===== src/rtl/rv_pkg.sv =====
`default_nettype none
// ============================================================================
// Module   : rv_pkg
// Brief    : Shared opcode constants, scheduler state encodings and operand
//            usage helpers for the RV pipeline front-end sequencing logic.
// Revision : 1.0 - initial release
// ============================================================================
package rv_pkg;

    // Major opcodes whose register operands matter for hazard detection
    localparam logic [6:0] OP_R      = 7'b0110011;
    localparam logic [6:0] OP_I      = 7'b0010011;
    localparam logic [6:0] OP_LOAD   = 7'b0000011;
    localparam logic [6:0] OP_STORE  = 7'b0100011;
    localparam logic [6:0] OP_BRANCH = 7'b1100011;

    // Scheduler state encodings (visible externally on schedState)
    localparam logic [1:0] ST_RUN        = 2'b00;
    localparam logic [1:0] ST_BR_WAIT    = 2'b01;
    localparam logic [1:0] ST_BR_RESOLVE = 2'b10;
    localparam logic [1:0] ST_EXT_HOLD   = 2'b11;

    // Instruction formats that actually read rs1
    function automatic logic uses_rs1(input logic [6:0] op);
        return (op == OP_R) || (op == OP_I) || (op == OP_LOAD) ||
               (op == OP_STORE) || (op == OP_BRANCH);
    endfunction

    // Instruction formats that actually read rs2
    function automatic logic uses_rs2(input logic [6:0] op);
        return (op == OP_R) || (op == OP_STORE) || (op == OP_BRANCH);
    endfunction

endpackage
`default_nettype wire


===== src/rtl/rv_load_use_detect.sv =====
`default_nettype none
// ============================================================================
// Module   : rv_load_use_detect
// Brief    : Combinational load-use hazard detector. Flags when the load in EX
//            writes a non-zero register that the instruction in ID reads.
// Revision : 1.0 - initial release
// ============================================================================
module rv_load_use_detect
    import rv_pkg::*;
(
    input  logic [6:0] i_opcode,
    input  logic [4:0] i_rs1,
    input  logic [4:0] i_rs2,
    input  logic [4:0] i_ex_rd,
    input  logic       i_ex_mem_read,
    output logic       o_load_use
);

    logic w_rs1_hit;
    logic w_rs2_hit;

    // Only fields the ID instruction genuinely reads may create a hazard;
    // x0 is never a real producer.
    always_comb begin
        w_rs1_hit  = uses_rs1(i_opcode) && (i_ex_rd == i_rs1);
        w_rs2_hit  = uses_rs2(i_opcode) && (i_ex_rd == i_rs2);
        o_load_use = i_ex_mem_read && (i_ex_rd != 5'd0) && (w_rs1_hit || w_rs2_hit);
    end

endmodule
`default_nettype wire


===== src/rtl/pipeline_stall_scheduler.sv =====
`default_nettype none
// ============================================================================
// Module   : pipeline_stall_scheduler
// Brief    : Front-end sequencing controller beside ID. Arbitrates external
//            hold, load-use and ID-resolved branch stalls, drives PC/IF_ID
//            hold, ID/EX bubble, IF_ID flush and PC-source select, and keeps
//            saturating stall/flush statistics.
// Revision : 1.0 - initial release
// ============================================================================
module pipeline_stall_scheduler
    import rv_pkg::*;
#(
    parameter int BR_WAIT_CYCLES = 2,
    parameter int CNT_W          = 16
) (
    input  logic             clock,
    input  logic             reset,
    input  logic [31:0]      IF_ID_Instr,
    input  logic [4:0]       ID_Ex_Rd,
    input  logic             ID_ExMemRead,
    input  logic             ID_branchTaken,
    input  logic             extStallReq,
    output logic             holdPC,
    output logic             holdIF_ID,
    output logic             muxSelector,
    output logic             flushIF_ID,
    output logic             pcSrc,
    output logic [1:0]       schedState,
    output logic [CNT_W-1:0] stallCount,
    output logic [CNT_W-1:0] flushCount
);

    localparam int                c_WAIT_W    = $clog2(BR_WAIT_CYCLES + 1);
    localparam logic [c_WAIT_W-1:0] c_WAIT_INIT = c_WAIT_W'(BR_WAIT_CYCLES - 1);
    localparam logic [CNT_W-1:0]  c_CNT_MAX   = {CNT_W{1'b1}};

    logic [1:0]          r_state;
    logic [1:0]          w_next_state;
    logic [c_WAIT_W-1:0] r_wait_cnt;
    logic [c_WAIT_W-1:0] w_next_wait;
    logic [CNT_W-1:0]    r_stall_cnt;
    logic [CNT_W-1:0]    r_flush_cnt;
    logic                w_load_use;
    logic                w_is_branch;
    logic                w_hold;
    logic                w_flush;
    logic                w_unused;

    // Immediate / funct / rd bits play no part in scheduling
    assign w_unused    = ^{IF_ID_Instr[31:25], IF_ID_Instr[14:7]};
    assign w_is_branch = (IF_ID_Instr[6:0] == OP_BRANCH);

    rv_load_use_detect u_load_use (
        .i_opcode      (IF_ID_Instr[6:0]),
        .i_rs1         (IF_ID_Instr[19:15]),
        .i_rs2         (IF_ID_Instr[24:20]),
        .i_ex_rd       (ID_Ex_Rd),
        .i_ex_mem_read (ID_ExMemRead),
        .o_load_use    (w_load_use)
    );

    // Mealy output decode and next-state logic; reset masks every control output
    always_comb begin
        w_hold       = 1'b0;
        w_flush      = 1'b0;
        w_next_state = r_state;
        w_next_wait  = r_wait_cnt;
        case (r_state)
            ST_BR_WAIT: begin
                w_hold = 1'b1;
                if (!extStallReq) begin
                    if (r_wait_cnt == '0) begin
                        w_next_state = ST_BR_RESOLVE;
                    end else begin
                        w_next_wait = r_wait_cnt - c_WAIT_W'(1);
                    end
                end
            end
            ST_BR_RESOLVE: begin
                if (extStallReq) begin
                    w_hold = 1'b1;
                end else begin
                    w_flush      = ID_branchTaken;
                    w_next_state = ST_RUN;
                end
            end
            default: begin
                // RUN and EXT_HOLD share arbitration: EXT_HOLD just re-enters
                // itself while the external request persists.
                if (extStallReq) begin
                    w_hold       = 1'b1;
                    w_next_state = ST_EXT_HOLD;
                end else if (w_load_use) begin
                    w_hold       = 1'b1;
                    w_next_state = ST_RUN;
                end else if (w_is_branch) begin
                    w_hold       = 1'b1;
                    w_next_wait  = c_WAIT_INIT;
                    w_next_state = ST_BR_WAIT;
                end else begin
                    w_next_state = ST_RUN;
                end
            end
        endcase
        if (reset) begin
            w_hold  = 1'b0;
            w_flush = 1'b0;
        end
    end

    // State and branch-settle counter
    always_ff @(posedge clock) begin
        if (reset) begin
            r_state    <= ST_RUN;
            r_wait_cnt <= '0;
        end else begin
            r_state    <= w_next_state;
            r_wait_cnt <= w_next_wait;
        end
    end

    // Saturating statistics counters
    always_ff @(posedge clock) begin
        if (reset) begin
            r_stall_cnt <= '0;
            r_flush_cnt <= '0;
        end else begin
            if (w_hold && (r_stall_cnt != c_CNT_MAX)) begin
                r_stall_cnt <= r_stall_cnt + CNT_W'(1);
            end
            if (w_flush && (r_flush_cnt != c_CNT_MAX)) begin
                r_flush_cnt <= r_flush_cnt + CNT_W'(1);
            end
        end
    end

    assign holdPC      = w_hold;
    assign holdIF_ID   = w_hold;
    assign muxSelector = w_hold;
    assign flushIF_ID  = w_flush;
    assign pcSrc       = w_flush;
    assign schedState  = r_state;
    assign stallCount  = r_stall_cnt;
    assign flushCount  = r_flush_cnt;

endmodule
`default_nettype wire

===== config.mk =====
export PLATFORM = asap7
export DESIGN_NAME = pipeline_stall_scheduler
export DESIGN_NICKNAME = d
export VERILOG_FILES = /design/src/rtl/rv_pkg.sv /design/src/rtl/rv_load_use_detect.sv /design/src/rtl/pipeline_stall_scheduler.sv
export SDC_FILE = /design/constraint.sdc
export NUM_CORES = 1
export LEC_CHECK = 0
export BUFFER_PORTS_ARGS = -buffer_cell BUFx3_ASAP7_75t_R
export CORE_UTILIZATION = 40
export CORNER = BC
export CTS_CLUSTER_DIAMETER = 5
export DETAILED_ROUTE_END_ITERATION = 12
export PLACE_DENSITY = 0.67
export SLEW_MARGIN = 15
export SYNTH_ARGS = -nofsm -noshare
export SYNTH_HDL_FRONTEND = slang
export SYNTH_SLANG_ARGS = --single-unit

===== constraint.sdc =====
# times in ps, capacitances in fF
create_clock -name clock -period 270 [get_ports clock]
set_input_delay 27 -clock clock [delete_from_list [all_inputs] [get_ports clock]]
set_output_delay 27 -clock clock [all_outputs]
set_load 2 [all_outputs]

==> results by group, run 1 <==
Floorplanning
  • Core area: 72.3 um2
  • Std cell rows: 31
  • Starting Density: 0.420
  • Die span in y: 10.7 um
  • Boundary Pins: 81
  • Die area: 115 um2
  • Die X: 10.7 um

Worst setup path
  • R2R cell count: 6
  • WS Path Type: reg -> out
  • Critical Path AT: 230 ps
  • Worst R2R Setup Slack: 27 ps
  • Reg-to-Reg End: flushCount[12]
  • Type of origin of the critical path: flop
  • Required @ worst endpoint: 243 ps
  • Critical path peak fanout: 25
  • CP Capture Type: primary output
  • FF-to-FF Start: flushCount[2]

Routing
  • Initial drt markers: 38
  • Routed wl M3: 256 um
  • Via count: 2294
  • Wl on M2: 213 um
  • DR WL M4: 54 um
  • Initial DRT Pass Iterations: 4
  • Routed WL per cell: 1.44 um
  • Final WL: 553 um
  • Routed Antenna Nets: 0
  • Vias per inst: 5.99
  • Residual DRC: 0

Synth
  • Post-synthesis net count: 297
  • #FFs+latches synth: 36
  • Synth warn: 1
  • Ys flop type: DFFHQNx1
  • Cells after synthesis: 255
  • Area leader, netlist: DFFHQNx1
  • Mapped Avg Cell Area: 0.119 um2
  • Ranking of synthesized cells by area: DFFHQNx1, AND3x1, INVx1
  • Synth cell count leaders: INVx1, DFFHQNx1, AND3x1, NAND2x1, AO21x1
  • Async S/R FF share, synth: 0
  • Area share of the largest cell type after synthesis: 0.346
  • Most frequent cell after synthesis: INVx1
  • Cell variety after synth: 31
  • Proportion of synthesized chip area in sequential cells: 0.346
  • Synthesized area: 30.4 um2

STA
  • Hold_ws: 3.11 ps
  • Final min period: 257 ps
  • Max Clk Rate: 3880 MHz
  • Worst-margin pin slew: 53.7 ps
  • Fin worst setup slack: 12.6 ps
  • Final hold vios: 0
  • Fin crit share: 0.953
  • Max_slew headroom: 0.832
  • RSZ-0062 raised after global routing: no
  • Slew Viols, Final: 0
  • Clk_skew: 4.14 ps
  • Final setup viols: 0
  • TNS Setup: 0 ps

Clocking
  • CTS root buf: BUFx2
  • CTS tree: done
  • Max H-tree Level: 2
  • Clk sinks: 36
  • CTS Hold Bufs: 0
  • Reg clk slew, reported paths: 27 ps
  • Setup bufs post-CTS: 0
  • CTS buffer count: 5
  • CTS Buffer Depth: 2
  • Insertion delay to the later sink of the worst-skew pair: 39 ps
  • Post-CTS sizing: 0

Global routing
  • GRT Util Overall: 0.0627
  • GRT overflow: 0
  • Vias in the first global route: 2335
  • Global-route wire length before repair: 949 um
  • Largest net degree at the start of global routing: 26

Placement
  • Hpwl dp: 444 um
  • PortBufs: 65
  • Post-Place Setup Slack: 23.6 ps
  • DP Area: 37.5 um2
  • GP Congestion: 0.515

Pwr
  • Leakage power: 0.0252 uW
  • Pwr Density: 10500 mW/mm2
  • Peak supply drop: 0.00251 V

Finish
  • Fin area: 38.2 um2
  • Syn-to-layout area delta: 25.8%
  • Share of cells above drive strength 1: 0.368
  • Ant diodes: 0
  • Nets: 362

Outcome
  • Status: complete, no violations

Worst hold path
  • HP Class: in -> reg
  • Hold Path End: stallCount[15]
  • Hold depth: 2
  • Hold path start: reset

Flow run
  • Max Cap Viol: 0
[through the flow]
stage | std cells | utilization | total power, uW
6_report | 383 | 0.528 | 401
2_1_floorplan | 255 | - | 261
3_3_place_gp | 375 | 0.518 | 283
5_1_grt | 383 | 0.528 | 412
3_5_place_dp | 375 | 0.518 | 284
4_1_cts | 383 | 0.528 | 405
[cells in the final DEF, fill, tap and decap left out, drive strengths merged, types with 8 or more instances in the layout]
master / n
INV: 46
NOR2: 11
AO21: 17
OR3: 12
OR2: 8
OR4: 9
OR5: 9
NAND2: 22
BUF: 76
XNOR2: 11
DFFHQN: 36
AND3: 23
[critical path, stage by stage (launching register included)]
cell      delay [ps]
DFFHQNx1          52
INVx1             17
AO31x2            18
OR5x1             28
OA21x2            23
INVx1             10
BUFx6f            21
BUFx3             19
[registers in the layout, summed over array words and instances, names as in the netlist]
name and count:
schedState 2, flushCount 16, stallCount 16, r_wait_cnt 2
[layer usage]
| layer | vias up | track usage | part of all wire |
|---|---|---|---|
| M1 | 989 | - | - |
| M2 | 1154 | 0.127 | 0.39 |
| M3 | 116 | 0.124 | 0.46 |
| M4 | 35 | 0.0310 | 0.098 |
| M5 | 0 | 0.0248 | 0.051 |
| M6 | 0 | 0 | 0 |
| M7 | - | 0 | 0 |
[cells by family after synthesis]
| logic type | share of synthesized area |
|---|---|
| XOR/XNOR | 0.0639 |
| AND/OR/NAND/NOR | 0.345 |
| buffers and inverters | 0.0912 |
| AO/OA/AOI/OAI | 0.155 |
| flip-flops | 0.346 |
[worst max path at each step]
stage                        startpoint             end  slack [ps]  cells after the start
final                     schedState[1]       holdIF_ID          13                      7
after global routing      schedState[1]       holdIF_ID           4                      7
after CTS                 schedState[1]       holdIF_ID          12                      7
after detailed placement  flushCount[2]  flushCount[12]          24                      6
after global placement    flushCount[2]  flushCount[12]          25                      6
after floorplan           flushCount[0]  flushCount[12]          28                      6
[area by class of cell]
| type | count | area, um2 |
|---|---|---|
| Fill cell | 427 | 34.1 |
| Inverter | 45 | 1.97 |
| Tap cell | 62 | 1.81 |
| Clock inverter | 1 | 0.0729 |
| Clock buffer | 7 | 0.671 |
| Multi-Input combinational cell | 163 | 17.1 |
| Timing Repair Buffer | 69 | 6.09 |
| Sequential cell | 36 | 10.5 |
[power breakdown]
part           switching (uW)  total, uW  internal, uW
registers                3.07        206           203
logic                    31.6       69.0          37.4
clock network            69.6        126          56.7
No activity file was read; power rests on OpenSTA's default activity.
==> inputs of run 2 (changes only) <==
- SETUP_SLACK_MARGIN: not set -> 40.0
==> results by group, run 2 (synthesis results as in run 1) <==
Outcome
  • Status: complete, no violations

Floorplanning
  • Starting Density: 0.420
  • Die X: 10.7 um
  • Boundary Pins: 81
  • Die span in y: 10.7 um
  • Die area: 115 um2
  • Std cell rows: 31
  • Core area: 72.3 um2

Routing
  • Final WL: 611 um
  • Routed WL per cell: 1.54 um
  • Residual DRC: 0
  • Routed Antenna Nets: 0
  • Initial drt markers: 43
  • Vias per inst: 6.11
  • Via count: 2433
  • Initial DRT Pass Iterations: 2

Placement
  • GP Congestion: 0.510
  • PortBufs: 65
  • Hpwl dp: 450 um

Worst setup path
  • Critical path peak fanout: 5
  • CP top delay family: simple AND/OR/NAND/NOR gates
  • FF-to-FF Start: flushCount[3]
  • Crit-path cells: OR4x1 -> OR5x2 -> OR4x2 -> OR4x2 -> XNOR2x1 -> AND2x4
  • CP Capture Type: flop
  • WS Path Type: reg -> reg
  • Buffers & Inverters on Critical Path: 0
  • Type of origin of the critical path: flop
  • Most used cell, CP: OR4x2
  • Critical Path AT: 257 ps
  • R2R cell count: 6
  • Required @ worst endpoint: 300 ps
  • CP max stage delay: 44 ps
  • Slowest cell on crit path: DFFHQNx1
  • Worst R2R Setup Slack: 43 ps
  • Reg-to-Reg End: flushCount[12]

Clocking
  • CTS Buffer Depth: 2
  • CTS tree: done
  • Max H-tree Level: 2
  • CTS root buf: BUFx2
  • Reg clk slew, reported paths: 23 ps
  • CTS Hold Bufs: 0
  • Insertion delay to the later sink of the worst-skew pair: 37 ps
  • CTS buffer count: 5
  • Clk sinks: 36

Finish
  • Syn-to-layout area delta: 30.6%
  • Nets: 380
  • Most frequent cells in the layout: BUFx3, INVx1, DFFHQNx1, AND3x1, NAND2x1
  • Ant diodes: 0
  • Share of cells above drive strength 1: 0.405
  • Most common cell after layout, fill and taps aside: BUFx3

STA
  • Clk_skew: 3.39 ps
  • Final min period: 227 ps
  • Slew Viols, Final: 0
  • Max_slew headroom: 0.613
  • Worst-margin pin slew: 124 ps
  • TNS Setup: 0 ps
  • Final setup viols: 0
  • RSZ-0062 raised after global routing: yes
  • Max Clk Rate: 4410 MHz
  • Fin crit share: 0.840
  • Final hold vios: 0

Pwr
  • Pwr Density: 9410 mW/mm2
  • Tot Pwr: 373 uW
  • Flop pwr share: 0.549
  • Leakage power: 0.0272 uW
  • Switch Pwr: 98.8 uW
  • Peak supply drop: 0.00226 V
  • Clock share of power: 0.230
  • Pint: 275 uW
  • Sw Ratio: 0.265
  • Part of the power in combinational logic: 0.220

Global routing
  • Vias in the first global route: 2307
  • Global-route wire length before repair: 971 um
  • GRT Util Overall: 0.0658
  • Largest net degree at the start of global routing: 25
  • GRT overflow: 0

Worst hold path
  • HP Class: in -> reg
  • Hold depth: 2
  • Hold Path End: stallCount[15]
  • Hold path start: reset

Flow run
  • Max Cap Viol: 0
==> run 2: changes by cell type in the layout (fill, tap and decap cells not counted) <==
cell,previous run,this run
OAI21x1,6,7
OR5x1,8,7
OR5x2,1,2
INVx1,45,42
BUFx3,68,81
BUFx6f,1,4
INVx2,0,2
BUFx12,1,0
==> run 2: power groups by stage <==
stage | sequential [uW] | combinational [uW] | clock [uW]
finish | 205 | 82.3 | 86.0
global route | 205 | 85.6 | 93.6
global placement | 214 | 70.9 | 0
CTS | 205 | 76.5 | 87.9
detailed placement | 214 | 71.0 | 0
floorplan | 214 | 46.5 | 0
==> run 2: worst reg2reg max path: cells and delay by family, from the launching register on <==
| family | cells | stage delay [ps] |
|---|---|---|
| AND/OR/NAND/NOR | 5 | 165 |
| flip-flops | 1 | 44 |
| XOR/XNOR | 1 | 11 |
==> run 2: routing by layer <==
metal  vias to the layer above  wire length [um]  track usage
M1                        1023                 -            -
M4                          30                73       0.0375
M3                         128               282        0.128
M7                           -                 0            0
M5                           0                26       0.0278
M2                        1252               228        0.130
M6                           0                 0            0
==> run 2: worst max-delay path by stage <==
stage                        startpoint             end  slack [ps]  depth (start not counted)
after floorplan           flushCount[0]  flushCount[12]          35                          6
after global placement    flushCount[1]  flushCount[12]          31                          6
after detailed placement  flushCount[1]  flushCount[12]          30                          6
after CTS                 schedState[1]     muxSelector          41                          8
after global routing      schedState[1]          holdPC          36                          8
final                     flushCount[3]  flushCount[12]          43                          6
==> run 2: area by class of cell <==
class,instances,area [um2]
inverter,45,2.03
tap,62,1.81
multi-input combinational,164,17.2
timing repair buffer,86,7.74
sequential,36,10.5
fill,426,32.6
clock buffer,5,0.365
==> run 2: per-stage QoR <==
step	std cells	area, um2	util	setup slack (ps)	hold WS [ps]
2_1_floorplan	255	30.4	-	34.6	36.1
3_3_place_gp	375	37.5	0.518	30.9	37.5
3_5_place_dp	375	37.5	0.518	29.7	37.7
4_1_cts	389	38.7	0.535	40.9	4.02
5_1_grt	398	39.7	0.549	36.1	3.05
6_report	398	39.7	0.549	43.1	5.06
==> run 2: repair_timing <==
action                     4_1_cts  5_1_grt
gates resized for setup          4        5
setup endpoints to repair       11       11
pin swaps                        2        3
setup buffers                    8        8
gates cloned                     1        1
==> inputs of run 3 (changes only) <==
- ABC_AREA: not set -> 1
- PLACE_DENSITY: 0.67 -> 0.66
- clock period: 270 -> 185 ps (I/O delays scaled with it)
==> results by group, run 3 <==
Finish
  • FILL cells: 540
  • Most frequent cells in the layout: BUFx3, AOI21x1, DFFHQNx1, INVx1, NAND2x1
  • Most common cell after layout, fill and taps aside: BUFx3
  • Share of cells above drive strength 1: 0.528
  • Final Util: 0.607
  • Syn-to-layout area delta: 48.3%
  • Finished Layout Cells: 553
  • Ant diodes: 0
  • Nets: 521

Clocking
  • Max H-tree Level: 2
  • CTS Buffer Depth: 2
  • Clk sinks: 36
  • Reg clk slew, reported paths: 24 ps
  • CTS tree: done
  • Insertion delay to the later sink of the worst-skew pair: 39 ps
  • CTS buffer count: 5
  • CTS root buf: BUFx2

Synth
  • Proportion of synthesized chip area in sequential cells: 0.254
  • Cell variety after synth: 28
  • Post-synthesis net count: 376
  • Mapped Avg Cell Area: 0.124 um2
  • Synth cell count leaders: INVx1, NAND2x1, AOI21x1, DFFHQNx1, NOR2x1
  • Async S/R FF share, synth: 0
  • Synthesized area: 41.3 um2
  • Area leader, netlist: DFFHQNx1
  • Ys flop type: DFFHQNx1
  • Cells after synthesis: 334
  • Area share of the largest cell type after synthesis: 0.254
  • #FFs+latches synth: 36
  • Most frequent cell after synthesis: INVx1
  • Ranking of synthesized cells by area: DFFHQNx1, AOI21x1, NAND2x1
  • Synth warn: 1

Worst setup path
  • R2R cell count: 10
  • Crit-path cells: INVx2 -> AO21x1 -> INVx2 -> NAND2x1 -> NOR2x1 -> AOI21x1 -> BUFx24 -> BUFx3
  • Stages on worst setup path: 8
  • Buffers & Inverters on Critical Path: 4
  • Slowest cell on crit path: DFFHQNx1
  • Most used cell, CP: INVx2
  • Critical path peak fanout: 6
  • CP top delay family: buffers and inverters
  • Critical Path AT: 195 ps
  • Type of origin of the critical path: flop
  • Required @ worst endpoint: 167 ps
  • WS Path Type: reg -> out
  • CP Capture Type: primary output
  • CP max stage delay: 43 ps

Global routing
  • GRT overflow: 0
  • Global-route wire length before repair: 1350 um
  • Vias in the first global route: 3104
  • Largest net degree at the start of global routing: 27
  • GRT Util Overall: 0.0691

Flow run
  • Max Cap Viol: 0

Floorplanning
  • Die X: 12.2 um
  • Boundary Pins: 81
  • Die area: 148 um2
  • Std cell rows: 37
  • Die span in y: 12.2 um
  • Starting Density: 0.409
  • Core area: 101 um2

Placement
  • GP Congestion: 0.525
  • Post-Place Cells: 496
  • PortBufs: 65
  • Hpwl dp: 582 um

Routing
  • Routed WL per cell: 1.50 um
  • Routed Antenna Nets: 0
  • Via count: 3090
  • Initial DRT Pass Iterations: 2
  • Residual DRC: 0
  • Initial drt markers: 52
  • Final WL: 827 um
  • Vias per inst: 5.59

STA
  • Clk_skew: 4.06 ps
  • Final hold vios: 0
  • TNS Setup: -408 ps
  • Fin worst setup slack: -28.9 ps
  • Final setup viols: 35
  • Max Clk Rate: 4680 MHz
  • Final min period: 214 ps
  • Max_slew headroom: 0.712
  • RSZ-0062 raised after global routing: yes
  • Fin crit share: 1.16
  • Worst-margin pin slew: 92.1 ps
  • Slew Viols, Final: 0

Pwr
  • Peak supply drop: 0.00458 V
  • Pwr Density: 10900 mW/mm2
  • Leakage power: 0.0469 uW

Outcome
  • Status: finished, violations left
  • Failing checks: setup timing

Worst hold path
  • HP Class: in -> reg
  • Hold depth: 4
==> run 3: changes by cell type after synthesis, sizes merged, moves of 14 or more <==
cell | previous run | this run
NOR2 | 11 | 34
AOI21 | 4 | 37
INV | 45 | 59
AND3 | 23 | 9
NAND2 | 22 | 46
XOR2 | 1 | 20
OAI21 | 6 | 29
NAND3 | 1 | 23
==> run 3: repair_timing <==
action / 4_1_cts / 5_1_grt
hold endpoints to repair: 3 / 0
pin swaps: 24 / 16
setup endpoints to repair: 48 / 58
resized for setup: 41 / 46
gates cloned: 3 / 0
hold buffers: 3 / 0
setup buffers: 21 / 23
==> run 3: layout make-up <==
class / count / area, um2 / share of cell area
tap: 74 / 2.16 / 0.0353
sequential: 36 / 10.5 / 0.172
multi-input combinational: 223 / 28.6 / 0.468
timing repair inverter: 1 / 0.0729 / 0.00119
inverter: 59 / 3.22 / 0.0526
timing repair buffer: 153 / 15.9 / 0.260
clock buffer: 7 / 0.671 / 0.0110
==> run 3: logic make-up (layout without fill, tap and decap cells) <==
family,after synthesis,in the layout,share of synthesized area
AOI/OAI and AO/OA,74,74,0.208
xor gates and xnor gates,26,26,0.101
buffers and inverters,75,220,0.110
DFF,36,36,0.254
and+or+nand+nor,123,123,0.327
==> run 3: metal layers <==
layer,global-route usage,wire (um),part of all wire,vias to the layer above
M5,0.0272,34,0.041,0
M7,0,0,0,-
M2,0.151,321,0.39,1618
M4,0.0255,61,0.074,34
M6,0,0,0,0
M3,0.135,409,0.49,117
M1,-,-,-,1321
==> run 3: power by group <==
part / total (uW) / internal, uW / switching (uW) / leakage [uW]
Combinational: 188 / 97.3 / 90.3 / 0.0404
Sequential: 300 / 296 / 3.97 / 0.00597
Clock: 179 / 79.8 / 99.3 / 0.000489
==> run 3: metrics by stage <==
stage	setup slack (ps)	total power, uW	hold WS [ps]	cell area [um2]
6_report	-28.9	667	7.06	61.2
5_1_grt	-38.0	687	5.25	61.2
4_1_cts	-29.4	653	5.29	57.2
3_5_place_dp	-5.17	451	31.7	51.9
3_3_place_gp	-3.10	450	31.0	51.9
2_1_floorplan	-28.1	412	25.2	42.1
==> run 3: final timing paths <==
check | startpoint | endpoint | slack (ps)
worst max register to register | flushCount[3] | flushCount[10] | -14
worst min register to register | stallCount[15] | stallCount[15] | 37
worst min-delay path | extStallReq | schedState[0] | 7
worst max-delay path | schedState[1] | holdIF_ID | -29
==> run 3: worst reg2reg max path, stage by stage (launching register included) <==
cell,delay [ps]
DFFHQNx1,48
INVx4,10
NAND2x2,8
NOR2x2,8
AND4x2,30
BUFx3,17
BUFx6f,14
NAND2x1,10
XOR2x2,26
NAND2x1,8
AOI21x1,10
